<file path="src/rtl/demux1to11_dispatch.sv">
// One-to-N word dispatcher: each accepted word lands in the holding register of its
// one-hot selected channel and is held there until the sink acks it. Illegal selects are dropped and counted.
module demux1to11_dispatch #(
    parameter int WIDTH = 40,
    parameter int N     = 11
) (
    input  logic               clk,
    input  logic               rst,
    input  logic [WIDTH-1:0]   in_data,
    input  logic               in_valid,
    input  logic [N-1:0]       in_sel,
    output logic               in_ready,
    output logic [N*WIDTH-1:0] out_data,
    output logic [N-1:0]       out_valid,
    input  logic [N-1:0]       out_ack,
    output logic               err_sel,
    output logic [15:0]        drop_cnt
);

    logic         sel_legal;
    logic         slot_busy;
    logic         accept;
    logic [N-1:0] load;
    logic         drop;

    always_comb begin
        sel_legal = (in_sel != '0) && ((in_sel & (in_sel - N'(1))) == '0);
        // An occupied slot that is being acked this cycle is treated as free.
        slot_busy = |(in_sel & out_valid & ~out_ack);
        in_ready  = !rst && (!sel_legal || !slot_busy);
        accept    = in_valid && in_ready;
        load      = (accept && sel_legal) ? in_sel : '0;
        drop      = accept && !sel_legal;
    end

    always_ff @(posedge clk) begin
        if (rst) begin
            out_data  <= '0;
            out_valid <= '0;
            err_sel   <= 1'b0;
            drop_cnt  <= '0;
        end else begin
            for (int i = 0; i < N; i++) begin
                // Load takes priority over a same-cycle ack so streaming into one channel never loses a word.
                if (load[i]) begin
                    out_data[i*WIDTH +: WIDTH] <= in_data;
                    out_valid[i]               <= 1'b1;
                end else if (out_ack[i] && out_valid[i]) begin
                    out_valid[i] <= 1'b0;
                end
            end
            err_sel <= drop;
            if (drop && (drop_cnt != 16'hFFFF)) begin
                drop_cnt <= drop_cnt + 16'd1;
            end
        end
    end

endmodule

</file>
<file path="config.mk">
export PLATFORM = asap7
export DESIGN_NAME = demux1to11_dispatch
export DESIGN_NICKNAME = d
export VERILOG_FILES = /design/src/rtl/demux1to11_dispatch.sv
export SDC_FILE = /design/constraint.sdc
export NUM_CORES = 1
export LEC_CHECK = 0
export ABC_AREA = 1
export BUFFER_PORTS_ARGS = -buffer_cell BUFx4_ASAP7_75t_R
export CORE_ASPECT_RATIO = 1.25
export CORE_MARGIN = 1.5
export CORE_UTILIZATION = 50
export CORNER = BC
export DETAILED_ROUTE_END_ITERATION = 10
export PLACE_DENSITY = 0.74
export SLEW_MARGIN = 20
export SYNTH_ARGS = -nofsm -noshare
export SYNTH_HDL_FRONTEND = slang
export SYNTH_SLANG_ARGS = --single-unit
</file>
<file path="constraint.sdc">
# times in ps, capacitances in fF
create_clock -name clk -period 675 [get_ports clk]
set_input_delay 135 -clock clk [delete_from_list [all_inputs] [get_ports clk]]
set_output_delay 135 -clock clk [all_outputs]
set_load 5 [all_outputs]
</file>
After elaboration in Yosys (flattened, before gate mapping):

Cells that the tools add are included.

* bitwise gates (word level): 4
* reduce and logical (&&, ||, !) cells: 35
* add/subtract/negate cells: 2
* multiplexer cells: 23
* equality and inequality tests: 1

Operators with widths (number)
* $and A11 B11 Y11: 3
* $mux W1: 22
* $reduce_bool A2 Y1: 11
* $logic_and A1 B1 Y1: 17
* $add A16 B1 Y16 const B: 1
* $ne A16 B16 Y1 const B: 1
* $logic_not A11 Y1: 1
* $mux W11: 1
* $not A11 Y11: 1
* $reduce_bool A11 Y1: 1
* $reduce_or A11 Y1: 1
* $sub A11 B1 Y11 const B: 1
* $logic_not A1 Y1: 3
* $logic_or A1 B1 Y1: 1

* input bits: 65
* bits in registers: 468
* output and inout bits: 469
* word-level logic and storage cells: 89

Depth between registers and ports, before layout:

Gate-level depths: netlist of the first run.

* depth after elaboration: 11
* depth in mapped cells: 14
* depth with buffers taken out: 10

Worst setup path after synthesis of the first run:

Ideal clock, no wire load.

* kind: in2out
* from: input in_sel[1]
* to: output in_ready
* setup slack: 277.2 ps
* arrival time: 262.8 ps
* buffers on the path: 1
* required time: 540.0 ps
* stages: 8
* cells stage by stage: BUFx3 > INVx1 > NAND2x1 > NAND2x1 > NAND3x1 > NOR3x1 > NAND2x1 > OA21x2

* word-level cells in the longest chain between the ends: 7
* elaborated cells between the ends (all ways): 12
* those cells by class: 1 x add/sub; 3 x bitwise; 8 x reduce/logical

Ends and longest elaborated chain
* from (decl): line 11 `input logic [N-1:0] in_sel,`
* $sub A11 B1 Y11: line 27 `sel_legal = (in_sel != '0) && ((in_sel & (in_sel - N'(1))) == '0);`
* $and A11 B11 Y11: line 27
* $logic_not A11 Y1: line 27
* $logic_and A1 B1 Y1: line 27
* $logic_not A1 Y1: line 30 `in_ready = !rst && (!sel_legal || !slot_busy);`
* $logic_or A1 B1 Y1 *: line 30
* $logic_and A1 B1 Y1 *: line 30
* to (decl): line 12 `output logic in_ready,`

Mark *: on every way between the ends. The rest lies on a longest branch, timed or not.

Worst setup path after layout of the first run:

* from: input in_sel[0]
* to: output in_ready

Same word-level chain as after synthesis.

==> run summary, run 1 <==
run status - finished, final reports clean
largest cells by area after synthesis - DFFHQNx1 36%, NAND3x1 20%, AOI21x1 14%, OAI21x1 14%, INVx1 5.6%
Worst-path clk slew - 17 ps
Clock Latency Late Sink - 74 ps
1st-iter DRT viols - 577
Non-Filler Instances - 3313
vias in the first global route - 24112
dpl hpwl - 7385 µm
CTS Buf Count - 25
root buffer cell - BUFx8
Tcrit/Tclk final - 0.7846
worst vdd rail ir drop - 2.268 mV
routed length on M4 - 1319 µm
Power Dens Cells - 4765 nW/µm²
setup bufs post-CTS - 0
total track usage - 0.1318
post-synth net total - 2810
Die X - 27.59 µm
Routed WL per cell - 3.186 µm
average size of a mapped cell - 0.1376 µm²
Yosys warnings - 1
Routed WL - 10560 µm
critical path's top delay family - buffers and inverters
final hold vios - 0
nets - 3134
sequential share of the synthesized area - 0.3612
post-synth top area share - 0.3612
post-layout minimum cycle time - 529.6 ps
Multi-input gate area - 192.5 µm²
TritonCTS clock tree - built
R2R depth - 9
clock skew - 7.441 ps
core area - 749.6 µm²
starting density of the core - 0.5040
htree depth - 1
cts-stage hold buffer count - 0
Setup CP Type - input pin to primary output
CP cell instances - BUFx4 -> INVx2 -> NAND2x1 -> OAI21x1 -> NAND3x1 -> NOR3x1 -> NAND2x1 -> OA21x2 -> BUFx4
port bufs - 533
M2 Wirelength - 3550 µm
WP data required - 540 ps
clk sink count - 468
Synth area leader - DFFHQNx1
Yosys reg bits - 468
# setup viols final - 0
fmax - 1.888 GHz
unrepaired setup endpoints after global routing - false
CP max stage delay - 58 ps
Layout area overhead - 13.85%
Sum Neg Setup Slack - 0 ps
drt via density - 8.193
commonest cells in the netlist - 485 x INVx1, 468 x AOI21x1, 468 x DFFHQNx1, 460 x NAND3x1, 445 x OAI21x1
cell area after synthesis - 377.8 µm²
Synth cell types - 28
worst hold path cell count - 3
Arr. time, crit path - 395 ps
Hold Crit Class - flip-flop to flip-flop
dominant synthesized flop cell - DFFHQNx1
max_cap viols - 0
# DRC - 0
# diodes - 0
CP Launch Type - input pin
Reg area - 136.5 µm²
first-pass GRT wire length - 15280 µm
largest net degree at the start of global routing - 162
total number of vias - 27142
std cell rows - 113
RePlAce Congestion - 0.5829
Clock Tree Buf Depth - 3
dominant cell by count in the synthesized netlist - INVx1
Mapped Cells - 2745
Crit path depth - 9
Die Ht - 33.73 µm
routed wl M3 - 5251 µm
filler cell count - 3623
Slew Limit Fails - 0
Worst slew margin - 0.1850
# resized after CTS - 0
Worst Max-Slew Pin Slew - 260.8 ps
GRT Residual Overflow - 0
CP bufs+invs - 3
die area - 930.6 µm²
TritonRoute pass-1 iters - 4
slowest CP cell - INVx2
share of layout cells above drive strength 1 - 0.2219
crit-path max FO - 44
I/O pins - 534
placed cells - 3266
static leakage - 288.9 nW
Detail Route Antenna Nets - 0
CP endpoint kind - primary output
ys async rst share - 0
==> state kept, by name, summed over array words and instances, names as in the netlist <==
name	flops
out_valid	11
out_data	440
err_sel	1
drop_cnt	16
==> layer usage <==
| layer | GRT usage | part of all wire | vias to the layer above |
|---|---|---|---|
| M5 | 0.03309 | 0.041 | 4 |
| M7 | 0 | 0 | - |
| M1 | - | - | 9522 |
| M2 | 0.2871 | 0.34 | 15233 |
| M6 | 0 | 0 | 2 |
| M3 | 0.2773 | 0.50 | 2020 |
| M4 | 0.04284 | 0.12 | 361 |
==> worst paths after layout <==
check                                   start            end  slack, ps
worst min register to register  out_data[400]  out_data[400]         44
worst max-delay path                in_sel[0]       in_ready        145
worst min-delay path            out_data[400]  out_data[400]         44
worst max register to register  out_valid[10]  out_data[232]        344
==> logic make-up after synthesis <==
family / Yosys count / share of synthesized area
flip-flops: 468 / 0.3612
AO/OA/AOI/OAI: 934 / 0.2874
XOR/XNOR: 14 / 0.005943
buffers and inverters: 785 / 0.1293
AND/OR/NAND/NOR: 544 / 0.2162
==> through the flow <==
step	utilization	setup slack [ps]	hold WS, ps	total power [mW]	cell area [µm²]
floorplan	-	277.2	44.21	1.223	377.8
global placement	0.5576	149.9	43.07	1.248	418.0
detailed placement	0.5576	142.1	43.50	1.248	418.0
CTS	0.5729	150.1	43.85	2.051	429.5
global route	0.5738	137.0	44.94	2.079	430.1
finish	0.5738	145.4	43.54	2.050	430.1
==> cell type report <==
cell class	instances	share of cell area
repair buffers	594	0.1431
flip-flops and latches	468	0.3173
clock inverters	8	0.002915
inverters	488	0.05003
clock buffers	37	0.02373
well taps	226	0.01532
multi-input cells	1492	0.4476
==> cell usage in the layout (no fill, tap or decap), types with 2 or more instances in the layout <==
cell type,synthesis,routed
OAI22x1,4,4
AO21x1,16,16
BUFx4f,72,4
NOR3x1,3,3
BUFx4,23,532
BUFx12,0,4
OR2x2,11,11
DFFHQNx1,468,468
AND2x2,2,2
NOR2x1,21,21
AOI21x1,468,468
AND3x1,3,3
BUFx16f,0,24
XOR2x2,14,14
BUFx3,31,43
INVx3,1,5
NAND3x1,460,460
INVx6,0,2
INVx2,2,10
INVx1,485,477
BUFx2,153,2
OAI21x1,445,445
NOR2x2,3,3
NAND2x2,2,2
BUFx8,0,3
NAND2x1,37,37
BUFx6f,5,15
BUFx24,0,4
==> power by group <==
part | internal, mW | total [mW] | switching [mW]
Sequential | 1.04 | 1.04 | 0.000486
Combinational | 0.0235 | 0.169 | 0.146
Clock | 0.438 | 0.837 | 0.399
Total | 1.50 | 2.05 | 0.545
==> worst register-to-register path: stages (launching register included) <==
cell,delay [ps]
DFFHQNx1,45
OR2x2,26
NOR2x1,13
NOR3x1,15
NAND3x1,10
INVx1,10
AND4x2,71
BUFx6f,51
NAND3x1,60
AOI21x1,13
Note: power is estimated with default switching activity, not from simulation.
==> run 2: changes to the inputs <==
Settings changed: PLACE_DENSITY 0.74 to 0.77.
Clock period 675 ps to 480 ps, I/O delays scaled along.
==> run 2 against run 1 <==
Net effect:
- clock power rose by 34%
- die area did not move
- worst hold slack worse by 6.6 ps
- sequential share of layout area decreased by 0.083 points
- cell area grew 0.26%
- combinational power rose by 42%
- global-route usage up 0.057 points
- power grew 38%
==> run summary, run 2 (same netlist as run 1, synthesis figures left out) <==
Die X - 27.59 µm (unchanged)
cts-stage hold buffer count - 0 (unchanged)
clock skew - 9.525 ps (+2.084 ps)
vias in the first global route - 23934 (-0.74%)
TritonCTS clock tree - built
Largest regs - out_data x440, drop_cnt x16, out_valid x11
Slew Limit Fails - 0 (unchanged)
max reg flops - 440 (unchanged)
run status - finished, final reports clean
TritonRoute pass-1 iters - 6 (+2)
std cell rows - 113 (unchanged)
dpl hpwl - 7582 µm (+2.7%)
worst hold path cell count - 2 (-1)
# resized after CTS - 0 (unchanged)
Routed WL per cell - 3.195 µm (+0.26%)
# diodes - 0 (unchanged)
clk sink count - 468 (unchanged)
core area - 749.6 µm² (unchanged)
CP cell instances - BUFx4 -> NOR2x1 -> INVx1 -> NOR3x1 -> NAND3x1 -> NAND2x1 -> NAND2x1 -> OA21x2 -> BUFx4
slowest CP cell - BUFx4
total track usage - 0.1324 (+0.0005741)
starting density of the core - 0.5040 (unchanged)
Die Ht - 33.73 µm (unchanged)
# DRC - 0 (unchanged)
Worst-path clk slew - 15 ps (about the same)
Post-DP Area - 420.1 µm² (+0.50%)
share of layout cells above drive strength 1 - 0.2239 (+0.002011)
nets - 3144 (+0.32%)
Power Dens Cells - 6565 nW/µm² (+38%)
RR Endpoint - drop_cnt[6]
filler cell count - 3550 (-2.0%)
max_cap viols - 0 (unchanged)
Biggest register - out_data
Worst slew margin - 0.2285 (+0.04350)
most common cell after layout, fill and taps aside - BUFx4
drt via density - 8.192 (about the same)
static leakage - 290.3 nW (+0.45%)
Tcrit/Tclk final - 0.7910
Routed WL - 10610 µm (+0.50%)
HP Start - rst
Worst Max-Slew Pin Slew - 246.9 ps (-13.92 ps)
total number of vias - 27207 (+0.24%)
post-layout minimum cycle time - 379.7 ps
# setup viols final - 0 (unchanged)
setup bufs post-CTS - 0 (unchanged)
1st-iter DRT viols - 637 (+10%)
unrepaired setup endpoints after global routing - false
port bufs - 533 (unchanged)
Hold EP - out_data[2]
Seq pwr share - 0.518 (+0.009)
switching share of power - 0.2643 (-0.001742)
CTS Buf Count - 24 (-4.0%)
largest net degree at the start of global routing - 82 (-49%)
fmax - 2.634 GHz
root buffer cell - BUFx8
power share of the clock group - 0.397 (-0.011)
first-pass GRT wire length - 15380 µm (+0.63%)
Sum Neg Setup Slack - 0 ps (unchanged)
r2r startpoint - drop_cnt[0]
RePlAce Congestion - 0.5775 (-0.93%)
Clock Tree Buf Depth - 3 (unchanged)
leading cell types in the layout, fill and taps excluded - 532 x BUFx4, 477 x INVx1, 468 x AOI21x1, 468 x DFFHQNx1, 460 x NAND3x1
Setup CP Type - input pin to primary output
GRT Residual Overflow - 0 (unchanged)
Pint - 2.082 mW (+38%)
worst vdd rail ir drop - 3.336 mV (+47%)
Comb power frac - 0.085 (+0.002)
Layout area overhead - 14.14%
final hold vios - 0 (unchanged)
CP max stage delay - 27 ps (-31 ps)
Final Cell Area - 431.2 µm² (+0.26%)
Sw Pwr - 0.7484 mW (+37%)
WP data required - 384 ps (-156 ps)
CP Launch Type - input pin
htree depth - 1 (unchanged)
Hold Crit Class - input pin to flip-flop
R2R depth - 9 (unchanged)
Arr. time, crit path - 284 ps (-111 ps)
die area - 930.6 µm² (unchanged)
crit-path max FO - 16 (-64%)
Clock Latency Late Sink - 75 ps (+2 ps)
Detail Route Antenna Nets - 0 (unchanged)
CP endpoint kind - primary output
FF-to-FF setup slack - 149 ps (-195 ps)
I/O pins - 534 (unchanged)
[run 2: changes by cell type in the layout (fill, tap and decap cells not counted), moves of 2 or more]
cell	before	now
BUFx6f	15	21
BUFx3	43	47
BUFx2	2	0
CKINVDCx6p67	0	2
INVx6	2	0
[run 2: layer usage]
metal	routed length, µm	global-route usage
M7	0	0
M6	2	0
M5	351	0.02543
M4	1258	0.03646
M3	5406	0.2857
M2	3590	0.2925
[run 2: worst max-delay path, delay by kind of cell]
kind	cells	cell delay (ps)
and+or+nand+nor	5	84
buffers and inverters	3	68
AOI/OAI and AO/OA	1	20
[run 2: how the worst max path moves through the flow]
stage              start             to
3_5_place_dp   in_sel[5]  out_data[107]
5_1_grt        in_sel[5]       in_ready
4_1_cts        in_sel[5]       in_ready
2_1_floorplan  in_sel[1]       in_ready
3_3_place_gp   in_sel[5]  out_data[105]
6_report       in_sel[6]       in_ready
[run 2: layout make-up]
type | count | area, µm² | share of cell area
multi-input combinational | 1492 | 192.5 | 0.4464
sequential | 468 | 136.5 | 0.3165
timing repair buffer | 605 | 63.34 | 0.1469
inverter | 488 | 21.52 | 0.04990
clock buffer | 35 | 9.739 | 0.02259
tap | 226 | 6.590 | 0.01528
clock inverter | 7 | 1.064 | 0.002468
[run 2: power by group through the flow]
| stage | logic, mW | registers, mW | clock network (mW) |
|---|---|---|---|
| after floorplan | 0.200 | 1.52 | 0 |
| after global placement | 0.237 | 1.52 | 0 |
| after detailed placement | 0.239 | 1.52 | 0 |
| after CTS | 0.239 | 1.47 | 1.12 |
| after global routing | 0.246 | 1.47 | 1.16 |
| final | 0.240 | 1.47 | 1.12 |
[run 2: through the flow]
step / util / power [mW] / instances / worst slack, ps / hold WS (ps)
final: 0.5753 / 2.831 / 3321 / 100.3 / 36.97
after global routing: 0.5753 / 2.873 / 3321 / 94.17 / 34.74
after CTS: 0.5748 / 2.834 / 3320 / 102.5 / 40.05
after detailed placement: 0.5604 / 1.759 / 3278 / 79.64 / 43.58
after global placement: 0.5604 / 1.757 / 3278 / 82.24 / 43.20
after floorplan: - / 1.720 / 2745 / 160.2 / 44.21
==> run 3: changes to the inputs <==
Clock period 480 ps to 310 ps, I/O delays scaled along.
==> run 3 against run 2 <==
Net effect:
- clock-buffer cell count up 5
- register-to-register slack worse by 120 ps
- non-clock buffer count up 63
- wire length about the same
- utilization up 0.89 points
- global-route usage about the same
- critical path type is now flip-flop to primary output
==> run summary, run 3 (same netlist as run 1, synthesis figures left out) <==
run status - finished, final reports clean
crit-path max FO - 2 (-14)
total track usage - 0.1323 (-0.0001473)
top layer in use - M7
dpl hpwl - 7828 µm (+3.2%)
die area - 930.6 µm² (unchanged)
RePlAce Congestion - 0.5781 (+0.10%)
Layout area overhead - 15.91%
Worst-path clk slew - 19 ps (+4 ps)
starting density of the core - 0.5040 (unchanged)
largest net degree at the start of global routing - 98 (+20%)
vias in the first global route - 24333 (+1.7%)
Worst slew margin - 0.2097 (-0.01874)
Largest regs - out_data x440, drop_cnt x16, out_valid x11
drt via density - 8.046 (-1.8%)
Final Util - 0.5842 (+0.008908)
most common cell after layout, fill and taps aside - BUFx4
Pwr Total - 4.385 mW (+55%)
Hold EP - out_data[17]
# diodes - 0 (unchanged)
leading cell types in the layout, fill and taps excluded - 532 x BUFx4, 477 x INVx1, 468 x AOI21x1, 468 x DFFHQNx1, 460 x NAND3x1
TritonRoute pass-1 iters - 4 (-2)
M2 Wirelength - 3610 µm (+0.56%)
Hold WS - 7.665 ps (-29.31 ps)
max_cap viols - 0 (unchanged)
CP endpoint kind - primary output
Hold Crit Class - input pin to flip-flop
share of layout cells above drive strength 1 - 0.2396 (+0.01572)
Post-DP Area - 427.5 µm² (+1.7%)
max reg flops - 440 (unchanged)
post-layout minimum cycle time - 295.1 ps
Biggest register - out_data
GRT Residual Overflow - 0 (unchanged)
Die Ht - 33.73 µm (unchanged)
Setup CP Type - flip-flop to primary output
clk sink count - 468 (unchanged)
static leakage - 301.0 nW (+3.7%)
Worst Max-Slew Pin Slew - 252.9 ps (+5.996 ps)
# resized after CTS - 0 (unchanged)
Arr. time, crit path - 233 ps (-51 ps)
final hold vios - 0 (unchanged)
r2r startpoint - drop_cnt[0]
Detail Route Antenna Nets - 0 (unchanged)
# DRC - 0 (unchanged)
port bufs - 533 (unchanged)
first-pass GRT wire length - 15340 µm (-0.25%)
core area - 749.6 µm² (unchanged)
1st-iter DRT viols - 592 (-7.1%)
total number of vias - 27236 (+0.11%)
# setup viols final - 0 (unchanged)
FF-to-FF setup slack - 33 ps (-116 ps)
Clock Tree Buf Depth - 3 (unchanged)
HP Start - rst
Slew Limit Fails - 0 (unchanged)
cts-stage hold buffer count - 0 (unchanged)
I/O pins - 534 (unchanged)
Final Cell Area - 437.9 µm² (+1.5%)
Power Dens Cells - 10010 nW/µm² (+53%)
setup bufs post-CTS - 0 (unchanged)
RR Endpoint - drop_cnt[3]
Tcrit/Tclk final - 0.9520
clock skew - 12.10 ps (+2.575 ps)
Die X - 27.59 µm (unchanged)
TritonCTS clock tree - built
WP data required - 248 ps (-136 ps)
routed wl M3 - 5223 µm (-3.4%)
routed length on M4 - 1292 µm (+2.7%)
R2R depth - 10 (+1)
root buffer cell - BUFx8
Clock Latency Late Sink - 77 ps (+2 ps)
std cell rows - 113 (unchanged)
nets - 3207 (+2.0%)
CP Launch Type - flip-flop
unrepaired setup endpoints after global routing - false
worst hold path cell count - 2 (unchanged)
Sum Neg Setup Slack - 0 ps (unchanged)
fmax - 3.388 GHz
worst vdd rail ir drop - 5.337 mV (+60%)
htree depth - 1 (unchanged)
Routed WL - 10610 µm (about the same)
Routed WL per cell - 3.133 µm (-1.9%)
CTS Buf Count - 24 (unchanged)
timing startpoint of the critical path - out_valid[5]
-- run 3: cell types whose count changed in the layout (fill, tap and decap cells not counted), sizes merged --
| cell | previous run | this run |
|---|---|---|
| BUF | 640 | 708 |
| CKINVDC | 2 | 0 |
| INV | 493 | 491 |
-- run 3: metal layers --
layer  global-route usage  up-vias
M2                 0.2905    15120
M7                      0        -
M3                 0.2754     2073
M1                      -     9667
M4                0.04103      366
M5                0.03597        6
M6              0.0001982        4
-- run 3: how the worst max path moves through the flow --
| stage | to | slack [ps] | cells after the start |
|---|---|---|---|
| 6_report | in_ready | 15 | 7 |
| 5_1_grt | in_ready | 8 | 7 |
| 4_1_cts | in_ready | 12 | 7 |
| 3_5_place_dp | out_data[433] | 1 | 13 |
| 3_3_place_gp | out_data[425] | 3 | 13 |
| 2_1_floorplan | out_data[240] | 32 | 13 |
-- run 3: cell type report --
| class | instances | area, µm² |
|---|---|---|
| multi-input combinational | 1492 | 192.5 |
| clock buffer | 40 | 10.10 |
| timing repair buffer | 668 | 70.36 |
| clock inverter | 3 | 0.3499 |
| fill | 3538 | 311.7 |
| sequential | 468 | 136.5 |
| inverter | 488 | 21.52 |
| tap | 226 | 6.590 |
-- run 3: through the flow --
step / cells / setup slack [ps]
after global placement: 3342 / 2.508
final: 3385 / 14.87
after global routing: 3385 / 7.508
after floorplan: 2745 / 31.92
after detailed placement: 3342 / 1.051
after CTS: 3385 / 11.83
-- run 3: power by group --
part / internal, mW / switching [mW]
Clock: 0.915 / 0.824
Combinational: 0.0561 / 0.317
Sequential: 2.27 / 0.00113
-- run 3: critical path, cell delays in order (launching register included) --
cell,delay (ps)
DFFHQNx1,40
OR2x2,23
OAI22x1,12
NOR2x1,12
NAND3x1,15
INVx1,10
OA21x2,18
BUFx4,21
